`src/rtl/wb_arb_pkg.sv`:
```
// rtl/wb_arb_pkg.sv - shared types and round-robin pick for the Wishbone arbiter
package wb_arb_pkg;

    typedef enum logic [1:0] {
        IDLE = 2'd0,
        GNT0 = 2'd1,
        GNT1 = 2'd2
    } arb_state_t;

    // Returns 1 when master 1 should be granted; under contention the master
    // that was not served last wins.
    function automatic logic rr_pick(input logic req0, input logic req1, input logic last);
        if (req0 && req1) begin
            return ~last;
        end
        return req1;
    endfunction

endpackage

```
`src/rtl/wb_arb_cnt.sv`:
```
// rtl/wb_arb_cnt.sv - saturating-safe up/down transaction counter with load and clear
// Ports: clk, rst (sync, active-low), clr, load/load_val, inc, dec -> cnt, full, zero, err
module wb_arb_cnt #(
    parameter int MAX = 4,
    parameter int W   = $clog2(MAX + 1)
) (
    input  logic         clk,
    input  logic         rst,
    input  logic         clr,
    input  logic         load,
    input  logic [W-1:0] load_val,
    input  logic         inc,
    input  logic         dec,
    output logic [W-1:0] cnt,
    output logic         full,
    output logic         zero,
    output logic         err
);

    logic dec_ok;

    assign full   = (cnt == W'(MAX));
    assign zero   = (cnt == '0);
    // A decrement with nothing counted is refused and reported.
    assign err    = dec & zero;
    assign dec_ok = dec & ~zero;

    always_ff @(posedge clk) begin
        if (!rst || clr) begin
            cnt <= '0;
        end else if (load) begin
            cnt <= load_val;
        end else if (inc && !dec_ok) begin
            cnt <= cnt + W'(1);
        end else if (!inc && dec_ok) begin
            cnt <= cnt - W'(1);
        end
    end

endmodule

```
`src/rtl/wb_arbiter2.sv`:
```
// rtl/wb_arbiter2.sv - two-master round-robin arbiter for pipelined Wishbone with cycle locking
// Ports: clk, rst (sync, active-low); m0_*/m1_* master ports (cyc, stb, we, adr, dat_i -> dat_o, ack, stall);
//        s_* slave port (cyc, stb, we, adr, dat_o -> dat_i, ack, stall)
module wb_arbiter2
    import wb_arb_pkg::*;
#(
    parameter int AW      = 16,
    parameter int DW      = 16,
    parameter int MAX_OUT = 4
) (
    input  logic          clk,
    input  logic          rst,
    input  logic          m0_cyc,
    input  logic          m0_stb,
    input  logic          m0_we,
    input  logic [AW-1:0] m0_adr,
    input  logic [DW-1:0] m0_dat_i,
    output logic [DW-1:0] m0_dat_o,
    output logic          m0_ack,
    output logic          m0_stall,
    input  logic          m1_cyc,
    input  logic          m1_stb,
    input  logic          m1_we,
    input  logic [AW-1:0] m1_adr,
    input  logic [DW-1:0] m1_dat_i,
    output logic [DW-1:0] m1_dat_o,
    output logic          m1_ack,
    output logic          m1_stall,
    output logic          s_cyc,
    output logic          s_stb,
    output logic          s_we,
    output logic [AW-1:0] s_adr,
    output logic [DW-1:0] s_dat_o,
    input  logic [DW-1:0] s_dat_i,
    input  logic          s_ack,
    input  logic          s_stall
);

    localparam int CNT_W = $clog2(MAX_OUT + 1);

    arb_state_t       state;
    logic             last;
    logic [CNT_W-1:0] out_cnt;
    logic [CNT_W-1:0] drn_cnt;
    logic [CNT_W-1:0] drn_rem;
    logic             out_full, out_zero, out_err;
    logic             drn_full, drn_zero, drn_err;
    logic             drain;
    logic             g0, g1;
    logic             cyc_exit;
    logic             issue;
    logic             ack_live;
    logic             unused_drn_full;

    assign unused_drn_full = drn_full;

    // Granted-and-still-in-cycle; reset gates the bus immediately.
    assign g0 = rst & (state == GNT0) & m0_cyc;
    assign g1 = rst & (state == GNT1) & m1_cyc;

    assign cyc_exit = rst & (((state == GNT0) & ~m0_cyc) | ((state == GNT1) & ~m1_cyc));

    // Leftover acks from an aborted cycle belong to nobody.
    assign drain    = ~drn_zero;
    assign ack_live = s_ack & ~drain & ~out_zero;
    assign issue    = s_cyc & s_stb & ~s_stall;
    // Acks landing on the exit cycle itself are already part of the drain.
    assign drn_rem  = out_cnt - CNT_W'(ack_live);

    assign s_cyc   = g0 | g1;
    assign s_stb   = ((g0 & m0_stb) | (g1 & m1_stb)) & ~out_full & ~drain;
    assign s_we    = g1 ? m1_we    : m0_we;
    assign s_adr   = g1 ? m1_adr   : m0_adr;
    assign s_dat_o = g1 ? m1_dat_i : m0_dat_i;

    // Stalling during drain keeps the new owner's strobe pending, not lost.
    assign m0_stall = g0 ? (s_stall | out_full | drain) : m0_stb;
    assign m1_stall = g1 ? (s_stall | out_full | drain) : m1_stb;
    assign m0_ack   = g0 & ack_live;
    assign m1_ack   = g1 & ack_live;
    assign m0_dat_o = s_dat_i;
    assign m1_dat_o = s_dat_i;

    wb_arb_cnt #(.MAX(MAX_OUT), .W(CNT_W)) u_out_cnt (
        .clk      (clk),
        .rst      (rst),
        .clr      (cyc_exit),
        .load     (1'b0),
        .load_val ('0),
        .inc      (issue),
        .dec      (s_ack & ~drain),
        .cnt      (out_cnt),
        .full     (out_full),
        .zero     (out_zero),
        .err      (out_err)
    );

    wb_arb_cnt #(.MAX(MAX_OUT), .W(CNT_W)) u_drn_cnt (
        .clk      (clk),
        .rst      (rst),
        .clr      (1'b0),
        .load     (cyc_exit & (drn_rem != '0)),
        .load_val (drn_rem),
        .inc      (1'b0),
        .dec      (s_ack & drain),
        .cnt      (drn_cnt),
        .full     (drn_full),
        .zero     (drn_zero),
        .err      (drn_err)
    );

    always_ff @(posedge clk) begin
        if (!rst) begin
            state <= IDLE;
            last  <= 1'b1;
        end else begin
            case (state)
                IDLE: begin
                    if (m0_cyc || m1_cyc) begin
                        state <= rr_pick(m0_cyc, m1_cyc, last) ? GNT1 : GNT0;
                    end
                end
                GNT0: begin
                    if (!m0_cyc) begin
                        last  <= 1'b0;
                        state <= m1_cyc ? GNT1 : IDLE;
                    end
                end
                GNT1: begin
                    if (!m1_cyc) begin
                        last  <= 1'b1;
                        state <= m0_cyc ? GNT0 : IDLE;
                    end
                end
                default: state <= IDLE;
            endcase
        end
    end

    assert property (@(posedge clk) disable iff (!rst) !(out_err | drn_err))
        else $error("wb_arbiter2: s_ack with no outstanding transaction");

endmodule

```
`config.mk`:
```
export PLATFORM = asap7
export DESIGN_NAME = wb_arbiter2
export DESIGN_NICKNAME = d
export VERILOG_FILES = /design/src/rtl/wb_arb_pkg.sv /design/src/rtl/wb_arb_cnt.sv /design/src/rtl/wb_arbiter2.sv
export SDC_FILE = /design/constraint.sdc
export NUM_CORES = 1
export LEC_CHECK = 0
export ABC_AREA = 1
export BUFFER_PORTS_ARGS = -buffer_cell BUFx4_ASAP7_75t_R
export CAP_MARGIN = 25
export CORE_ASPECT_RATIO = 1.2
export CORE_MARGIN = 1
export CORE_UTILIZATION = 36
export CORNER = BC
export DETAILED_ROUTE_END_ITERATION = 6
export PLACE_DENSITY = 0.77
export SYNTH_ARGS = -nofsm -noshare
export SYNTH_HDL_FRONTEND = slang
export SYNTH_SLANG_ARGS = --single-unit
```
`constraint.sdc`:
```
# times in ps, capacitances in fF
create_clock -name clk -period 190 [get_ports clk]
set_input_delay 9.5 -clock clk [delete_from_list [all_inputs] [get_ports clk]]
set_output_delay 9.5 -clock clk [all_outputs]
set_load 0.5 [all_outputs]
```
Word level (Yosys, flattened, before mapping)
Cells that the tools add are included.

storage, ports and cells
  flip-flop bits (word level) = 9
  input port bits = 90
  output and inout bits = 71
  logic and storage cells = 91

cells by class
  $add $sub $neg = 4
  equal/unequal tests = 6
  mux-type cells = 28
  bitwise logic cells = 32
  reduce and logical (&&, ||, !) cells = 17

operators by type and width
  operator                                                             count
  16-bit two-way mux                                                   2
  1-bit AND                                                            20
  1-bit two-way mux                                                    15
  3-bit two-way mux                                                    4
  2-bit two-way mux                                                    5
  1-bit NOT                                                            7
  3-bit zero test                                                      2
  2-bit inequality test (second input constant)                        3
  2-bit one-hot mux with 3 select lines                                1
  3-bit AND reduction                                                  2
  2-bit nonzero test                                                   3
  3-bit by 1-bit subtractor with 3-bit output (second input constant)  2
  1-bit OR                                                             5
  3-bit by 1-bit adder with 3-bit output (second input constant)       1
  3-bit == test (second input constant)                                1
  1-bit logical AND                                                    3
  1-bit zero test                                                      3
  3-bit nonzero test                                                   1
  3-bit by 1-bit subtractor with 3-bit output                          1
  2-bit by 1-bit == test with 1-bit output (second input constant)     1
  2-bit == test (second input constant)                                1
  2-bit zero test                                                      1
  1-bit logical OR                                                     2
  1-bit one-hot mux with 2 select lines                                1

Depth between registers and ports, before layout
Gate-level depths: netlist of run 1.

  depth in word-level cells = 13
  mapped depth = 9
  mapped depth without buffers = 9

Modules after synthesis
Synthesis of run 1 repeated with hierarchy kept, for this count alone.

second synthesis, totals
  cells, all modules = 292
  area, all modules = 27.629 um^2

modules (own cells, without submodules)
  module       instances  cells each  area each (um^2)
  wb_arbiter2  1          208         18.385
  wb_arb_cnt   2          42          4.622

Worst setup path before layout of run 1
Ideal clock, no wire load.

  path kind = reg-to-reg
  start = register state[0]
  end = register u_drn_cnt.cnt[1]
  library setup time = 15.4 ps
  data arrival time = 181.4 ps
  data required time = 174.6 ps
  slack = -6.8 ps
  cell stages (with the launch flop) = 9
  buffers on the path = 0
  clock period less this slack = 196.8 ps
  cell sequence = DFFHQNx1 -> INVx4 -> NAND3x2 -> AND3x4 -> NAND2x2 -> INVx4 -> AOI21x1 -> AO21x1 -> NOR2x2

on the way
  cells in the longest elaborated chain, start to end = 6
  elaborated cells on any way between the ends = 9
  those cells by class = 2 x eq/ne; 1 x mux; 5 x bitwise; 1 x reduce/logical

ends and longest elaborated chain
  what                                                                              RTL line            RTL
  start: declaration                                                                wb_arbiter2.sv:41   arb_state_t state;
  start signal: assignment                                                          wb_arbiter2.sv:120  state <= rr_pick(m0_cyc, m1_cyc, last) ? GNT1 : GNT0;
  start signal: assignment                                                          wb_arbiter2.sv:126  state <= m1_cyc ? GNT1 : IDLE;
  start signal: assignment                                                          wb_arbiter2.sv:132  state <= m0_cyc ? GNT0 : IDLE;
  2-bit by 1-bit == test with 1-bit output / 2-bit == test (equally long branches)  wb_arbiter2.sv:61   assign cyc_exit = rst & (((state == GNT0) & ~m0_cyc) | ((state == GNT1) & ~m1_cyc));
  1-bit AND                                                                         wb_arbiter2.sv:61
  1-bit OR (*)                                                                      wb_arbiter2.sv:61
  1-bit AND (*)                                                                     wb_arbiter2.sv:61
  1-bit AND (*)                                                                     wb_arbiter2.sv:102  .load (cyc_exit & (drn_rem != '0)),
  3-bit two-way mux / 2-bit nonzero test (equally long branches)                    -
  end signal: assignment                                                            wb_arb_cnt.sv:32    cnt <= load_val;
  end signal: assignment                                                            wb_arb_cnt.sv:34    cnt <= cnt + W'(1);
  end signal: assignment                                                            wb_arb_cnt.sv:36    cnt <= cnt - W'(1);
  end: declaration                                                                  wb_arb_cnt.sv:14    output logic [W-1:0] cnt,

Every way passes the cells marked *; elsewhere a longest branch is shown, timed or not.
A chain may end at the register's enable or synchronous reset.

Worst setup path after layout of run 1
  start = register state[0]
  end = output s_dat_o[5]

on the way
  cells in the longest elaborated chain, start to end = 4

ends and longest elaborated chain
  what                     RTL line           RTL
  2-bit == test            wb_arbiter2.sv:59  assign g1 = rst & (state == GNT1) & m1_cyc;
  1-bit AND (2 in series)  wb_arbiter2.sv:59
  16-bit two-way mux       wb_arbiter2.sv:74  assign s_dat_o = g1 ? m1_dat_i : m0_dat_i;
  end: declaration         wb_arbiter2.sv:33  output logic [DW-1:0] s_dat_o,

Every way passes these cells.

==> results list, run 1 <==
- Most used cells in the layout excluding fill and tap cells: BUFx4_ASAP7_75t_R (97), AO21x1_ASAP7_75t_R (44), AND2x2_ASAP7_75t_R (25)
* Clock transition at the registers of the reported paths: 14 ps
* Final net count: 422
- For this run, the detailed router's first-pass iteration total came to 2.
- After detailed routing, the average wire length per cell comes to 1.69 um.
* Max Fanout on Critical Path: 8
* Library cell occupying the most area in the post-synthesis netlist: AO21x1_ASAP7_75t_R
- Number of global-route vias before repair: 2185
- H-tree Lvls: 1
* Chip Width: 9.23 um
- Overall global routing resource usage: 8.26%
- For this run, design rule violations remaining after detail routing come to 0.
- In this run, the number of DRC markers left after iteration 0 of detailed routing was 20.
- Clock Sinks: 9
- Area added between synthesis and finish: 66.5%
* Startpoint types: flip-flop
- Final-report hold violation count: 0
- Reg-to-reg critical path startpoint: state[0]
* Endpoint, Worst Hold: last
- The floorplan step defined a die boundary enclosing between 90 and 100 um2.
* Final routed wirelength across all metal layers: 665 um
- For the worst flop-to-flop path, the logic depth is 9.
- Worst-Skew Late Latency: 29 ps
- Setup violations remaining at the end of the flow were counted as 40.
- The finished layout holds between 300 and 400 standard cells, fillers aside.
- CTS Buf Count: 3
- The clock passes through at most 2 buffers.
* Share of cells above drive strength 1: between 60 and 70%
- The synthesized design contains 9 register bits.
- Smallest setup slack after layout: -8.39 ps
- Final clock skew: 1.49 ps
- In this run the standard cell core region covers 60.1 um2.
* Overall overflow remaining after global route: 0
- Synthesis produced a netlist whose cell count is 225.
- The worst hold path was traced through 3 stages.
* Detailed-placement wirelength estimate: between 500 and 600 um
* Leakage power: around 28 nW
- Final standard cell utilization of the core: 62.6%
- Post-synthesis area per instance: roughly 0.1 um2
- Vias after detailed routing: about 2300
- Leaving out fill and tap cells, the most frequent cell in the layout is BUFx4_ASAP7_75t_R.
* Max_slew headroom: 86.3%
* Routability cong.: 0.548
- Reg-to-reg slack, setup: -4 ps
- Based on the critical path, the design can be clocked at up to ~5.0 GHz.
* Post-synth top area share: 17.0%
* Unrepaired setup endpoints after global routing: true
- In this run the critical register-to-register path is captured at u_drn_cnt.cnt[2].
- Worst-case vdd ir drop: between 3 and 4 mV
- With fillers left out, the area of the finished cells amounts to 37.6 um2.
* Cell types occupying the most area after synthesis: AO21x1_ASAP7_75t_R (17%), AND2x2_ASAP7_75t_R (15%), DFFHQNx1_ASAP7_75t_R (12%), BUFx2_ASAP7_75t_R (11%), NOR2x1_ASAP7_75t_R (6.6%)
- The count of buffers added on input and output ports is 112.
- Count of pins over their slew limit: 0
* Min Tclk post-route: 198 ps
- The final reports fail on negative setup slack.
* Worst Min Path Start: rst
- The tree is rooted in a BUFx2_ASAP7_75t_R.
- Post-cts hold buffer count: 0
* Antenna Diode Count: 0
- In this run the cell area measured after placement is 34.4 um2.
* WP data arrival: 189 ps
* Count of yosys warnings during synthesis: 1
* Fin crit share: 104%
- Number of routed nets with antenna violations: 0
- Entering global routing, the biggest net connects 23 pins.
- By startpoint and endpoint, the worst setup path is classified as reg -> out.
- Hold timing on the final database bottoms out at a slack of just over 6 ps.
- The share of the Yosys chip area taken by registers is 11.6%.
- In this run, distinct cell masters in the synthesized netlist total 27.
* Syn Nets: 315
- The cell area that synthesis handed to floorplanning was 22.6 um2.
- Worst EP required: around 180 ps
- Wire length of the first global-routing pass: 1050 um
- For this design the top-level I/O count stands at 161.
* CP Capture Type: output pin
- The flow ran to the end, but the final reports show violations.
- CTS tree: built
* Transition time of the tightest slew-check pin: 43.8 ps
- Site row count: 31
* Max capacitance violation total: 0
- Hold/Removal Path Class: in -> reg
- Dividing the detail-routed via count by the number of cells gives 5.76.
* Starting Density: between 30% and 40%
- The floorplan step set the die height to approximately 11 um.
* Total power per unit cell area: 15200 nW/um2
* Number of placed instances, taps included: 374
[where the power goes]
group / internal (mW) / switching [mW]
clock: 0.0278 / 0.0256
sequential: 0.0973 / 0.0154
combinational: 0.238 / 0.166
total: 0.363 / 0.207
[final cells by class]
| cell class | count | area (um2) |
|---|---|---|
| Sequential cell | 9 | 2.65 |
| Inverter | 22 | 1.18 |
| Fill cell | 324 | 22.5 |
| Multi-Input combinational cell | 153 | 16.6 |
| Clock buffer | 4 | 0.292 |
| Timing Repair Buffer | 143 | 15.1 |
| Tap cell | 62 | 1.81 |
[flip-flops by register name (all words and copies together), names as in the netlist]
name           count
u_drn_cnt.cnt      3
u_out_cnt.cnt      3
state              2
last               1
[kinds of logic (layout without fill, tap and decap cells)]
family	count (synthesis)	count (layout)	share of synthesized area (%)
AO/OA/AOI/OAI	61	61	25.6
AND/OR/NAND/NOR	88	88	41.3
XOR/XNOR	4	4	2.91
buffers and inverters	63	169	18.6
flip-flops	9	9	11.6
[critical path, cell delays in order, from the launching register on]
cell and delay [ps]:
DFFHQNx2_ASAP7_75t_R 50, NAND3x2_ASAP7_75t_R 19, NOR2x2_ASAP7_75t_R 11, BUFx6f_ASAP7_75t_R 19, BUFx12f_ASAP7_75t_R 15, AND2x4_ASAP7_75t_R 14
AO21x1_ASAP7_75t_R 17, BUFx4f_ASAP7_75t_R 13
[how the worst max path moves through the flow]
stage / from / slack [ps] / end / cells past startpoint
floorplan: state[0] / 1 / u_drn_cnt.cnt[1] / 8
global placement: state[0] / -6 / s_adr[3] / 7
detailed placement: state[0] / -8 / s_adr[9] / 7
CTS: state[1] / -12 / s_adr[2] / 7
global route: state[0] / -14 / s_dat_o[8] / 7
finish: state[0] / -8 / s_dat_o[5] / 7
[per-stage QoR]
stage / setup WS (ps) / power [mW] / TNS, ps
2_1_floorplan: 1.46 / 0.352 / 0
3_3_place_gp: -5.97 / 0.478 / -166
3_5_place_dp: -7.57 / 0.481 / -232
4_1_cts: -11.5 / 0.565 / -361
5_1_grt: -13.6 / 0.589 / -443
6_report: -8.39 / 0.570 / -194
[repair_timing]
item | in CTS | in global routing
resized for setup | 43 | 11
endpoints found under the setup margin | 38 | 41
setup buffers | 10 | 2
pin swaps | 18 | 11
cloned | 3 | 1
[cells in the mapped netlist]
library cell / instances
NAND3x2_ASAP7_75t_R: 2
NOR3x1_ASAP7_75t_R: 6
OA21x2_ASAP7_75t_R: 3
INVx1_ASAP7_75t_R: 17
INVx2_ASAP7_75t_R: 2
AO21x1_ASAP7_75t_R: 44
AND4x2_ASAP7_75t_R: 1
OR4x1_ASAP7_75t_R: 1
NAND2x1_ASAP7_75t_R: 10
NOR2x2_ASAP7_75t_R: 5
AND2x2_ASAP7_75t_R: 38
NAND3x1_ASAP7_75t_R: 2
XOR2x1_ASAP7_75t_R: 1
NAND2x2_ASAP7_75t_R: 2
OA211x2_ASAP7_75t_R: 2
AND3x1_ASAP7_75t_R: 2
DFFHQNx1_ASAP7_75t_R: 9
XOR2x2_ASAP7_75t_R: 2
NOR2x1_ASAP7_75t_R: 17
AOI21x1_ASAP7_75t_R: 7
BUFx2_ASAP7_75t_R: 35
AND2x4_ASAP7_75t_R: 1
OAI21x1_ASAP7_75t_R: 5
XNOR2x2_ASAP7_75t_R: 1
AND3x4_ASAP7_75t_R: 1
BUFx3_ASAP7_75t_R: 6
INVx4_ASAP7_75t_R: 3
[layer usage]
metal	vias to the layer above	GRT usage, %	wire (um)
M7	-	0	0
M2	1120	17.5	242
M4	67	3.11	86
M5	18	3.21	42
M1	900	-	-
M3	159	16.2	292
M6	0	0.390	1
(Power assumes the default switching activity.)
==> run 2: changes to the inputs <==
--- a/config.mk
+++ b/config.mk
@@ -8,11 +8,14 @@
 export ABC_AREA = 1
 export BUFFER_PORTS_ARGS = -buffer_cell BUFx4_ASAP7_75t_R
 export CAP_MARGIN = 25
+export CELL_PAD_IN_SITES_DETAIL_PLACEMENT = 0
+export CELL_PAD_IN_SITES_GLOBAL_PLACEMENT = 1
 export CORE_ASPECT_RATIO = 1.2
 export CORE_MARGIN = 1
-export CORE_UTILIZATION = 36
+export CORE_UTILIZATION = 24
 export CORNER = BC
 export DETAILED_ROUTE_END_ITERATION = 6
+export HOLD_SLACK_MARGIN = 8.0
 export PLACE_DENSITY = 0.77
 export SYNTH_ARGS = -nofsm -noshare
 export SYNTH_HDL_FRONTEND = slang
==> constraint.sdc (replaced) <==
# times in ps, capacitances in fF
create_clock -name clk -period 180 [get_ports clk]
set_input_delay 9 -clock clk [delete_from_list [all_inputs] [get_ports clk]]
set_output_delay 9 -clock clk [all_outputs]
set_load 0.5 [all_outputs]
==> run 2 against run 1 <==
The flow still finishes with violations (negative setup slack). Design area increased by 6.3%. Via count decreased by 0.93%. Worst setup slack got worse by 13 ps. Flip-flop and latch count unchanged. Clock skew about the same. Global-route usage decreased by 2.3 points. Die area increased by 39%. Hold slack improved by 12 ps. Largest cell class unchanged.
==> results list, run 2 (same netlist as run 1, synthesis figures left out) <==
* Wire length of the first global-routing pass: 1080 um
- Detailed-placement wirelength estimate: 551 um
- Dividing the detail-routed wire length by the instance count gives 1.67 um.
- In this run the register-to-register setup slack is -19 ps.
- Global routing consumed, on the M4 layer, 2.65% of the routing resources.
- Max capacitance violation total: 0
* Worst-case vdd ir drop: 4.64 mV
* Final standard cell utilization of the core: 43.1%
- Along the worst path, the maximum fanout reaches 8.
- Violated checks: negative setup slack
- Of the cells placed in the final design, the portion with a size suffix greater than 1 is between 60% and 70%.
- M3 track utilization from global routing: 11.6%
- H-tree Lvls: 1
- Leaving out fill and tap cells, the most frequent cell in the layout is BUFx4_ASAP7_75t_R.
- Traced cell by cell, the critical path runs through INVx4 > NAND3x2 > NOR2x2 > BUFx6f > AND2x2 > AO21x1 > BUFx4.
- The final layout contains routed wiring with a total length of 702 um.
- In this run the core area contains 39 standard-cell rows.
- Number of routed nets with antenna violations: 0
- Total design power: roughly 0.62 mW
- Num ports: 161
- The worst register-to-register path begins at state[0].
- Routability cong.: 0.521
- Slowest cell on the critical path: DFFHQNx2_ASAP7_75t_R
- Final-report hold violation count: 0
- Compared with the post-synthesis result, the final layout area differs by 77.0%.
* Number of global-route vias before repair: 2221
- Input and output buffers added on the ports amount to around 110.
- CP Capture Type: output pin
* Clock Sinks: 9
- In this run the vertical extent of the chip is about 13 um.
- The first detailed-routing pass took 2 iterations.
* Max incr delay on CP: 47 ps
- For this run, the post-layout net count is ~430.
- For this configuration, the core starts out at a cell density of 24.4%.
* Worst R2R Path Depth: 10
- Sequential cell area: 2.67 um2
- Cell family contributing the most delay on the critical path: simple AND/OR/NAND/NOR gates
* Hold/Removal Path Class: in -> out
- Placed inst area: 35.2 um2
* Via/cell ratio: 5.34
- TritonCTS built the clock tree.
* Design Area, Final: 40.0 um2
* Smallest setup slack after layout: -21.7 ps
- Max_slew headroom: 86.2%
- Across all layers, the routed design uses 2243 vias.
* Overall global routing resource usage: under 10%
- The die covers 137 um2.
* Clock transition at the registers of the reported paths: between 10 and 15 ps
- In the final layout, the registers with the most flip-flops are u_drn_cnt.cnt: 3 flops, u_out_cnt.cnt: 3 flops, state: 2 flops.
- Outcome: complete, but fails checks
- WP buf/inv: 3
- Setup repair after global routing could not meet its margin everywhere.
* Hold slack: 18.0 ps
* CTS Buf Count: 3
- By startpoint and endpoint, the worst setup path is classified as reg -> out.
* Capturing point of the worst reg2reg path: u_drn_cnt.cnt[1]
- Transition time of the tightest slew-check pin: 44.1 ps
- In the global route stage, M2 resource usage came out at 12.5%.
* Clock Tree Root: BUFx2_ASAP7_75t_R
- The number of max-slew violations in the final report was 0.
- Across the routed clock network, the largest skew measured is about 1.5 ps.
* Setup-violating endpoint count in the final report: 44
* Stages on the worst setup path: 7
- Initial DRC count: 25
* DRC violation count after routing: 0
- Filler instances: about 480
* Worst EP required: about 170 ps
- Antenna Diode Count: 0
* Multi-input gate area: 17.4 um2
- Along the worst hold path, the cell count comes to 0.
* Core region area: around 90 um2
- Worst-Skew Late Latency: 29 ps
* Most used cells in the layout excluding fill and tap cells: BUFx4_ASAP7_75t_R (83), AO21x1_ASAP7_75t_R (44), BUFx3_ASAP7_75t_R (27), BUFx4f_ASAP7_75t_R (27), AND2x4_ASAP7_75t_R (26)
- Min Tclk post-route: 202 ps
* Overall overflow remaining after global route: 0
* Maximum number of pins on one net before global-route repair: 15
* Chip Width: approximately 11 um
- The clock passes through at most 2 buffers.
* Routing layer with the top usage in global route: M2
- The final critical path takes up 112% of the cycle.
* Startpoint types: flip-flop
- The most critical setup path has its endpoint at s_adr[13].
- At the worst endpoint, the arrival time is 193 ps.
- Leakage power: just over 30 nW
- Total power per unit cell area: 15500 nW/um2
- The most critical setup path has its startpoint at state[1].
- Max Clock Freq: 4.96 GHz
-- run 2: worst register-to-register path, stage delays in order (launching register included) --
cell                  delay [ps]
DFFHQNx2_ASAP7_75t_R          49
BUFx6f_ASAP7_75t_R            17
INVx4_ASAP7_75t_R              6
NAND3x2_ASAP7_75t_R           13
BUFx6f_ASAP7_75t_R            16
AND3x4_ASAP7_75t_R            21
NAND2x2_ASAP7_75t_R           10
INVx4_ASAP7_75t_R              7
AOI21x1_ASAP7_75t_R           18
AO21x1_ASAP7_75t_R            27
NOR2x2_ASAP7_75t_R             7
-- run 2: metrics by stage --
stage / worst slack, ps / TNS [ps] / cells
final: -21.7 / -672 / 420
after global routing: -27.7 / -924 / 420
after CTS: -18.2 / -624 / 416
after detailed placement: -12.2 / -325 / 394
after global placement: -10.3 / -256 / 394
after floorplan: -7.22 / -19.6 / 225
-- run 2: what timing repair did --
action | in CTS | in global routing
hold endpoints to repair | 1 | 0
cloned | 8 | 1
setup endpoints to repair | 44 | 45
setup buffers | 8 | 3
gates resized for setup | 52 | 30
pin swaps | 26 | 26
hold buffers | 2 | 0
-- run 2: where the power goes --
part           total [mW]  internal, mW  switching (mW)
combinational       0.443         0.263           0.180
sequential          0.119         0.103          0.0163
clock              0.0576        0.0294          0.0282
total               0.620         0.395           0.225
-- run 2: area by class of cell --
| class | count | area share [%] |
|---|---|---|
| multi-input combinational | 154 | 43.6 |
| timing repair buffer | 153 | 40.4 |
| sequential | 9 | 6.67 |
| tap | 78 | 5.69 |
| inverter | 22 | 2.88 |
| clock buffer | 4 | 0.729 |
-- run 2: worst min path at each step --
stage | from | to
finish | s_dat_i[5] | m1_dat_o[5]
global route | s_dat_i[5] | m1_dat_o[5]
CTS | s_dat_i[9] | m0_dat_o[9]
detailed placement | s_dat_i[9] | m0_dat_o[9]
global placement | s_dat_i[9] | m0_dat_o[9]
floorplan | rst | last
-- run 2: per-layer routing --
layer	routed length (um)	share of wire [%]
M2	268	38
M3	318	45
M4	72	10
M5	40	5.7
M6	1	0.14
M7	0	0
==> run 3: changes to the inputs <==
--- a/config.mk
+++ b/config.mk
@@ -11,7 +11,7 @@
 export CELL_PAD_IN_SITES_DETAIL_PLACEMENT = 0
 export CELL_PAD_IN_SITES_GLOBAL_PLACEMENT = 1
 export CORE_ASPECT_RATIO = 1.2
-export CORE_MARGIN = 1
+export CORE_MARGIN = 0.75
 export CORE_UTILIZATION = 24
 export CORNER = BC
 export DETAILED_ROUTE_END_ITERATION = 6
==> run 3 against run 2 <==
The run still ends with negative setup slack unresolved. First-iteration DRC count is 4.0% lower. Clock skew is 0.51 ps higher. Global-route usage is 0.34 points higher. Maximum frequency is 1.0% lower. Worst setup slack worse by 2.0 ps. Clock-buffer cell count stayed put. Flip-flop and latch count stayed put. Largest power group unchanged.
==> results list, run 3 (same netlist as run 1, synthesis figures left out) <==
- The run finished, with violations left.
- Violated checks: negative setup slack
- WP buf/inv: 4
- Startpoint-to-endpoint class of the critical path: reg -> out
- Crit path cell chain: INVx4 > NAND3x2 > NOR2x2 > BUFx6f > BUFx6f > AND2x2 > AO21x1 > BUFx4
- At the worst endpoint, the arrival time is 195 ps.
- Summing over every cut layer, the via total after detailed routing is 2262.
- Number of routed nets with antenna violations: 0
- The largest registers in the layout are u_drn_cnt.cnt: 3 flops, u_out_cnt.cnt: 3 flops, state: 2 flops.
- For this design the ratio of total power to cell area is approximately 16000 nW/um2.
- In the routed layout, each cell is associated on average with a via count of between 5 and 6.
- Routing layer with the top usage in global route: M3
- Clock Tree Root: BUFx2_ASAP7_75t_R
- Starting Density: 24.4%
- Most used cells in the layout excluding fill and tap cells: BUFx4_ASAP7_75t_R (93), AO21x1_ASAP7_75t_R (44), BUFx3_ASAP7_75t_R (26)
- Slowest cell on the critical path: DFFHQNx2_ASAP7_75t_R
- Setup repair after global routing could not meet its margin everywhere.
* Max Fanout on Critical Path: 7
* Final-report hold violation count: 0
- Core region area: 92.7 um2
- Transition time of the tightest slew-check pin: 44.9 ps
- 161 I/O pins were placed.
- Hold/Removal Path Class: in -> reg
- Final clock skew: 2.00 ps
- M2 track utilization from global routing: 12.5%
- Among cell families on the critical path, the largest total delay comes from buffers and inverters.
* Leakage power: a little over 30 nW
- In the routed design, unresolved DRC markers number 0.
* Smallest setup slack after layout: -23.7 ps
- Counting the fill cells in the layout gives 481.
* Share of cells above drive strength 1: 65.9%
- Wire length of the first global-routing pass: 1040 um
- Max incr delay on CP: about 48 ps
- In this run the vertical extent of the chip is 12.1 um.
- Max capacitance violation total: 0
* CP Capture Type: output pin
* Worst setup slack before clock tree synthesis: -11.2 ps
- At the end of the flow, the number of nets in the layout was 434.
- Max_slew headroom: 86.0%
* Clock buffer depth: 2
* M4 usage in global routing: 2.82%
- The worst setup path is launched from a flip-flop.
* CTS tree: built
* Max Clock Freq: 4.91 GHz
- Final routed wirelength across all metal layers: 669 um
* Antenna Diode Count: 0
- Entering global routing, the biggest net connects 18 pins.
- After clock tree synthesis, the clock-pin slew on the worst setup and hold paths is ~15 ps.
- Clock Sinks: 9
- Min Tclk post-route: 204 ps
* CTS Buf Count: 3
- The floorplan has 39 rows.
* M3 track utilization from global routing: about an eighth
- In this run the number of H-tree levels came out at 1.
- After routing, the total negative slack on setup checks comes to -853 ps.
* Setup-violating endpoint count in the final report: 44
- The pre-antenna-repair detailed-routing pass consisted of 2 iterations.
- In the global route stage, overall resource usage came out at 6.30%.
- Count of pins over their slew limit: 0
- Overall overflow remaining after global route: 0
* Initial DRC count: 24
* Number of global-route vias before repair: 2260
- Detailed placement finished with a half-perimeter wire length of 528 um.
* Commonest non-fill, non-tap cell in the layout: BUFx4_ASAP7_75t_R
- The worst-case IR drop observed on VDD is 3.88 mV.
* Fin crit share: 113%
- At the end of routability-driven placement, the weighted congestion stood at 0.532.
* Cell type with the highest occurrence count on the critical path: BUFx6f_ASAP7_75t_R
* Total design power: 0.621 mW
- Dividing the detail-routed wire length by the instance count gives 1.59 um.
* Area added between synthesis and finish: 77.3%
- Overall die area: 126 um2
- From left edge to right edge, the die measures 10.4 um.
- STA puts the critical path data required time at 171 ps.
- # port buffers: about 110
- Worst-Skew Late Latency: 29 ps
## run 3: cell types whose count changed in the layout (fill, tap and decap cells not counted), sizes merged
cell / previous run / this run
BUF: 157 / 159
NOR2: 23 / 22
## run 3: what timing repair did
item,in CTS,in global routing
hold endpoints to repair,1,0
gates cloned,4,1
hold buffers,2,0
setup buffers,10,3
resized for setup,37,26
pin swaps,13,25
setup endpoints to repair,43,45
## run 3: through the flow
step / hold WS (ps) / utilization, % / area, um2 / std cells
global route: 16.0 / 43.2 / 40.0 / 421
CTS: 16.0 / 41.8 / 38.8 / 418
detailed placement: 18.0 / 38.4 / 35.6 / 398
floorplan: 16.3 / - / 22.6 / 225
finish: 16.8 / 43.2 / 40.0 / 421
global placement: 18.0 / 38.4 / 35.6 / 398
## run 3: worst paths after layout
| path | startpoint | end | cells after the start | slack [ps] |
|---|---|---|---|---|
| setup / recovery | state[1] | s_we | 8 | -24 |
| hold / removal | rst | state[0] | 3 | 17 |
| setup reg to reg | state[0] | u_drn_cnt.cnt[0] | 9 | -19 |
| hold reg to reg | last | last | 1 | 37 |
## run 3: where the power goes
group | internal, mW | switching (mW) | total [mW]
Clock | 0.0294 | 0.0294 | 0.0588
Combinational | 0.263 | 0.179 | 0.442
Sequential | 0.103 | 0.0173 | 0.120
Total | 0.395 | 0.226 | 0.621
## run 3: metal layers
layer	up-vias	wire length, um
M1	924	-
M2	1100	232
M3	151	313
M4	75	82
M5	12	39
M6	0	0
M7	-	0
## run 3: worst register-to-register path: stages (launching register included)
cell	delay, ps
DFFHQNx2_ASAP7_75t_R	51
BUFx6f_ASAP7_75t_R	19
BUFx3_ASAP7_75t_R	15
XOR2x1_ASAP7_75t_R	18
AND3x4_ASAP7_75t_R	22
NAND2x2_ASAP7_75t_R	12
INVx4_ASAP7_75t_R	7
AOI21x1_ASAP7_75t_R	23
NOR3x1_ASAP7_75t_R	17
NOR2x1_ASAP7_75t_R	10
## run 3: cell type report
class	instances	area [um2]	share of cell area, %
clock buffers	4	0.292	0.728
multi-input cells	153	16.9	42.1
inverters	22	1.17	2.91
repair buffers	155	16.8	41.9
flip-flops and latches	9	2.65	6.63
well taps	78	2.27	5.68
